[config.mk]
export PLATFORM = ihp-sg13g2
export DESIGN_NAME = instr_loader
export DESIGN_NICKNAME = d
export VERILOG_FILES = /design/src/rtl/instr_loader.sv
export SDC_FILE = /design/constraint.sdc
export NUM_CORES = 1
export LEC_CHECK = 0
export ABC_AREA = 0
export BUFFER_PORTS_ARGS = -buffer_cell sg13g2_buf_2
export CORE_ASPECT_RATIO = 0.6
export CORE_UTILIZATION = 50
export DETAILED_ROUTE_END_ITERATION = 10
export GPL_TIMING_DRIVEN = 0
export PLACE_DENSITY = 0.84
export SKIP_CTS_REPAIR_TIMING = 1
export SYNTH_ARGS = -nofsm -noshare
export SYNTH_HDL_FRONTEND = slang
export SYNTH_SLANG_ARGS = --single-unit
[constraint.sdc]
create_clock -name clk -period 3.02 [get_ports clk]
set_input_delay 0.906 -clock clk [delete_from_list [all_inputs] [get_ports clk]]
set_output_delay 0.906 -clock clk [all_outputs]
set_load 0.005 [all_outputs]
[src/rtl/instr_loader.sv]
// Instruction loader: parses a framed byte stream (length, 16-bit words, XOR checksum),
// writes the words into instruction memory and holds the core in reset until a good frame lands.
module instr_loader #(
  parameter int unsigned ADDR_W    = 10,
  parameter int unsigned BASE_ADDR = 0
) (
  input  logic              clk,
  input  logic              rst,
  input  logic              start,
  input  logic [7:0]        in_data,
  input  logic              in_valid,
  output logic              in_ready,
  output logic              mem_we,
  output logic [ADDR_W-1:0] mem_waddr,
  output logic [15:0]       mem_wdata,
  output logic              cpu_rst,
  output logic              busy,
  output logic              done,
  output logic              err,
  output logic [ADDR_W:0]   words_loaded
);

  // Largest word count that fits between BASE_ADDR and the top of the address space.
  localparam int unsigned MaxWords = (32'd1 << ADDR_W) - BASE_ADDR;

  typedef enum logic [2:0] {
    StIdle,
    StLenHi,
    StLenLo,
    StDataHi,
    StDataLo,
    StCsum,
    StDone,
    StError
  } state_e;

  state_e              state_q, state_d;
  logic [15:0]         len_q, len_d;
  logic [7:0]          hi_q, hi_d;
  logic [7:0]          csum_q, csum_d;
  logic [ADDR_W:0]     words_q, words_d;
  logic                mem_we_q, mem_we_d;
  logic [ADDR_W-1:0]   waddr_q, waddr_d;
  logic [15:0]         wdata_q, wdata_d;

  logic                accept;
  logic                start_ok;
  logic [15:0]         len_full;
  logic                len_too_big;
  logic                last_word;

  assign accept      = in_valid & in_ready;
  assign start_ok    = start & ((state_q == StIdle) | (state_q == StDone) | (state_q == StError));
  assign len_full    = {len_q[15:8], in_data};
  assign len_too_big = 32'(len_full) > MaxWords;
  assign last_word   = (32'(words_q) + 32'd1) == 32'(len_q);

  // State register
  always_ff @(posedge clk) begin
    if (rst) begin
      state_q <= StIdle;
    end else begin
      state_q <= state_d;
    end
  end

  // Next-state logic
  always_comb begin
    state_d = state_q;
    case (state_q)
      StIdle, StDone, StError: begin
        if (start) state_d = StLenHi;
      end
      StLenHi: begin
        if (accept) state_d = StLenLo;
      end
      StLenLo: begin
        if (accept) begin
          if (len_too_big) begin
            state_d = StError;
          end else if (len_full == 16'd0) begin
            state_d = StCsum;
          end else begin
            state_d = StDataHi;
          end
        end
      end
      StDataHi: begin
        if (accept) state_d = StDataLo;
      end
      StDataLo: begin
        if (accept) state_d = last_word ? StCsum : StDataHi;
      end
      StCsum: begin
        if (accept) state_d = (in_data == csum_q) ? StDone : StError;
      end
      default: state_d = StIdle;
    endcase
  end

  // State decodes
  always_comb begin
    in_ready = 1'b0;
    busy     = 1'b0;
    done     = 1'b0;
    err      = 1'b0;
    case (state_q)
      StLenHi, StLenLo, StDataHi, StDataLo, StCsum: begin
        in_ready = 1'b1;
        busy     = 1'b1;
      end
      StDone:  done = 1'b1;
      StError: err  = 1'b1;
      default: ;
    endcase
    cpu_rst = ~done;
  end

  // Datapath next-state: checksum covers every frame byte except the checksum itself
  always_comb begin
    len_d    = len_q;
    hi_d     = hi_q;
    csum_d   = csum_q;
    words_d  = words_q;
    mem_we_d = 1'b0;
    waddr_d  = waddr_q;
    wdata_d  = wdata_q;
    if (start_ok) begin
      len_d   = '0;
      csum_d  = '0;
      words_d = '0;
    end
    if (accept) begin
      if (state_q != StCsum) csum_d = csum_q ^ in_data;
      case (state_q)
        StLenHi:  len_d[15:8] = in_data;
        StLenLo:  len_d[7:0]  = in_data;
        StDataHi: hi_d        = in_data;
        StDataLo: begin
          mem_we_d = 1'b1;
          waddr_d  = ADDR_W'(BASE_ADDR) + words_q[ADDR_W-1:0];
          wdata_d  = {hi_q, in_data};
          words_d  = words_q + (ADDR_W + 1)'(1);
        end
        default: ;
      endcase
    end
  end

  always_ff @(posedge clk) begin
    if (rst) begin
      len_q    <= '0;
      hi_q     <= '0;
      csum_q   <= '0;
      words_q  <= '0;
      mem_we_q <= 1'b0;
      waddr_q  <= '0;
      wdata_q  <= '0;
    end else begin
      len_q    <= len_d;
      hi_q     <= hi_d;
      csum_q   <= csum_d;
      words_q  <= words_d;
      mem_we_q <= mem_we_d;
      waddr_q  <= waddr_d;
      wdata_q  <= wdata_d;
    end
  end

  assign mem_we       = mem_we_q;
  assign mem_waddr    = waddr_q;
  assign mem_wdata    = wdata_q;
  assign words_loaded = words_q;

endmodule

==> reports/results.md <==
| Stage | Item | Value |
|---|---|---|
| status | Result of the run | complete, but fails checks |
| status | Violations in the final reports | max-fanout violations |
| synthesis | Instance count of the mapped netlist | 464 |
| worst setup path | Worst setup SP type | flop |
| layout | Final std cell area, no fill | 9140 um^2 |
| hold path | Worst hold-check path type | reg -> reg |
| synthesis | Netlist area before placement | 7260 um^2 |
| synthesis | Number of distinct library cells after synthesis | 31 |
| routing | Mean routed wirelength per cell | 24.8 um |
| routing | Routed Metal2 length | 7.50 mm |
| layout | Share of post-route cells with drive strength above 1 | 13.2% |
| pwr | Power per Cell Area | 330 nW/um^2 |
| clock tree | Max Buffers Root-to-Sink | 2 |
| sta | Number of setup violations in the final report | 0 |
| layout | Core utilization of the finished layout | 65.0% |
| clock tree | Clk sinks | 73 |
| clock tree | Clock-pin slew on the worst setup and hold paths | 30 ps |
| sta | Worst clock skew | 8.05 ps |
| clock tree | Insertion delay to the later sink of the worst-skew pair | 300 ps |
| sta | Max-slew headroom | 76.7% |
| placed design | Placement-stage cell area | 8360 um^2 |
| sta | Slew at the pin closest to its max-slew limit | 585 ps |
| routing | Total via count in the routed design | 3,640 |
| synthesis | Yosys warning count | 1 |
| routing | Final WL | 15.5 mm |
| global route | Via count of the first global-routing pass | 3,656 |
| sta | Max-fanout violation count | 1 |
| floorplan | Effective utilization at floorplan | 51.7% |
| sta | Period Utilization, post-route | 74.2% |
| synthesis | Flip-flop and latch count after synthesis | 73 |
| worst setup path | CP required | 2110 ps |
| clock tree | H-tree depth | 4 |
| routing | Iter 0 DRT Violations | 243 |
| sta | RSZ-0062 raised after global routing | no |
| worst setup path | Worst setup EP type | output pin |
| clock tree | Clock root buffer | sg13g2_buf_8 |
| global route | Residual overflow from global routing | 0 |
| floorplan | Die Area | 24,500 um^2 |
| layout | Sequential cell area | 3580 um^2 |
| layout | Fill cell count | 672 |
| routing | Metal4 WL post-DR | 826 um |
| placed design | Quantity of I/O buffers inserted on ports | 45 |
| synthesis | Synth top area cells | sg13g2_dfrbpq_1 (49%), sg13g2_nand2_1 (8.4%), sg13g2_a21oi_1 (7.1%) |
| layout | Net count reported at finish | 634 |
| sta | Setup TNS Final | 0 ps |
| routing | Detail Route Antenna Nets | 0 |
| pwr | Total leakage power | 0.369 uW |
| job | Max-capacitance violation count | 0 |
| global route | Global-route wire length before repair | 24.4 mm |
| worst setup path | Setup Crit Path Kind | reg -> out |
| global route | Initial antenna violation count | 0 |
| routing | Number of vias per cell after detailed routing | 5.81 |
| global route | Largest net degree at the start of global routing | 17 |
| global route | Overall fraction of global-route tracks in use | 8.85% |
| floorplan | Die height | 128 um |
| synthesis | Cell taking the most area after synthesis | sg13g2_dfrbpq_1 |
| worst setup path | Critical Path Fanout Max | 8 |
| sta | Clock period minus final worst setup slack | 2240 ps |
| sta | Slew Limit Fails | 0 |
| clock tree | TritonCTS clock tree | built |
| layout | Area Overhead vs Synth | 25.8% |
| routing | Residual DRC | 0 |
| pwr | Int Pwr | 2360 uW |
| worst setup path | Arrival time of the worst setup path | 1340 ps |
| floorplan | Die X-Extent | 191 um |
| clock tree | Number of clock buffers inserted by TritonCTS | 17 |
| layout | # diodes | 0 |
| synthesis | Syn avg cell area | 15.7 um^2 |
| synthesis | Yosys top cell area share | 49.2% |
| pwr | Worst IR Drop VDD | 0.00218 V |
| pwr | Portion of total power attributed to the clock network | 37.5% |
| floorplan | I/O pin count | 55 |
| floorplan | # Taps | 0 |
| floorplan | Standard-cell row count | 24 |
| sta | WHS | 293 ps |
| routing | Amount of wire on Metal3 after detailed routing | 7.20 mm |
| pwr | Logic gate share of total power | 15.5% |
| layout | Multi-input combinational cell area | 3210 um^2 |
| pwr | Sw Share | 21.7% |
| pwr | Part of the power in registers | 46.9% |
| pwr | Net switching power | 655 uW |
| floorplan | Core outline area | 14,100 um^2 |
| sta | Final count of hold timing violations | 0 |
| placed design | Total half-perimeter wirelength after legalization and detailed placement | 11.9 mm |
| placed design | Routability-driven placement congestion ratio | 0.486 |
| synthesis | Fraction of the yosys area taken by sequential cells | 49.2% |
| routing | Count of TritonRoute iterations in the first routing pass | 5 |
| sta | Highest attainable clock frequency | 446 MHz |
cell families after synthesis:
family | Yosys count | share of synthesized area (%)
AND/OR/NAND/NOR | 198 | 22.8
AO/OA/AOI/OAI | 106 | 14.2
flip-flops | 73 | 49.2
buffers and inverters | 53 | 6.52
XOR/XNOR | 23 | 4.60
multiplexers | 10 | 2.52
other | 1 | 0.0999
per-stage QoR:
step                      setup WS (ps)  std cells  power, uW
final                               778        627       3020
after global routing                636        627       3120
after CTS                           757        627       3020
after detailed placement            701        603       1880
after global placement              879        581       1840
after floorplan                    1110        536       1740
worst paths after layout:
kind | startpoint | end | slack (ps) | cells past startpoint
setup / recovery | state_q[2]$_SDFFE_PP0P_ | in_ready | 780 | 7
hold / removal | hi_q[4]$_SDFFE_PP0P_ | mem_wdata[12]$_SDFFE_PP0P_ | 290 | 2
setup reg to reg | state_q[0]$_SDFFE_PP0P_ | words_loaded[6]$_SDFF_PP0_ | 1340 | 11
hold reg to reg | hi_q[4]$_SDFFE_PP0P_ | mem_wdata[12]$_SDFFE_PP0P_ | 290 | 2
synth_stat cells:
library cell and instances:
sg13g2_nor3_2 1, sg13g2_or3_1 1, sg13g2_tiehi 1, sg13g2_nor2_1 49, sg13g2_mux2_2 1, sg13g2_nand4_1 6
sg13g2_or4_1 2, sg13g2_nand3_1 4, sg13g2_dfrbpq_1 73, sg13g2_mux2_1 9, sg13g2_nor4_1 6, sg13g2_nor2b_1 5
sg13g2_a21oi_1 57, sg13g2_and2_1 9, sg13g2_nor3_1 8, sg13g2_xor2_1 6, sg13g2_nand2b_1 7, sg13g2_nand2_1 84
sg13g2_buf_1 30, sg13g2_a221oi_1 2, sg13g2_buf_8 4, sg13g2_o21ai_1 20, sg13g2_inv_1 6, sg13g2_a22oi_1 21
sg13g2_a21o_1 6, sg13g2_or4_2 1, sg13g2_nand3b_1 14, sg13g2_xnor2_1 17, sg13g2_buf_4 2, sg13g2_nor2_2 1
sg13g2_buf_2 11
flip-flops by register name, indices dropped and copies added (netlist names):
name          flops
mem_wdata        16
len_q            16
words_loaded     11
mem_waddr        10
csum_q            8
mem_we            1
hi_q              8
state_q           3
area by class of cell:
class	instances	share of cell area, %
tie	73	5.79
multi-input combinational	337	35.1
sequential	73	39.1
inverter	6	0.357
buffer	47	4.82
clock buffer	17	8.20
clock inverter	7	0.417
timing repair buffer	67	6.21
worst max-delay path, stage by stage, from the launching register on:
cell and delay, ps:
sg13g2_dfrbpq_1 170, sg13g2_buf_1 160, sg13g2_buf_4 150, sg13g2_buf_1 150, sg13g2_nor2_1 110, sg13g2_a21oi_1 130
sg13g2_buf_1 90, sg13g2_buf_2 70
power by group through the flow:
stage	clock (uW)	sequential [uW]	combinational (uW)
2_1_floorplan	0	1420	317
3_3_place_gp	0	1420	419
3_5_place_dp	0	1430	453
4_1_cts	1140	1420	458
5_1_grt	1180	1420	515
6_report	1130	1420	469
placed cells by master (no fill, tap or decap), types with 5 or more instances in the layout:
master / instances
sg13g2_and2_1: 9
sg13g2_xnor2_1: 17
sg13g2_inv_1: 13
sg13g2_tiehi: 73
sg13g2_o21ai_1: 20
sg13g2_buf_2: 56
sg13g2_nor3_1: 8
sg13g2_dfrbpq_1: 73
sg13g2_nor2b_1: 5
sg13g2_buf_1: 52
sg13g2_nand2b_1: 7
sg13g2_mux2_1: 9
sg13g2_nand2_1: 84
sg13g2_a21oi_1: 57
sg13g2_nor4_1: 6
sg13g2_nand4_1: 6
sg13g2_a22oi_1: 21
sg13g2_xor2_1: 6
sg13g2_buf_16: 16
sg13g2_buf_8: 5
sg13g2_nor2_1: 49
sg13g2_nand3b_1: 14
sg13g2_a21o_1: 6
routing by layer:
layer | GRT usage [%] | share of wire, %
Metal5 | 0 | 0.096
Metal4 | 0.0954 | 5.3
Metal3 | 14.7 | 46
Metal2 | 21.5 | 48
Power figures use the tool's default switching activity.
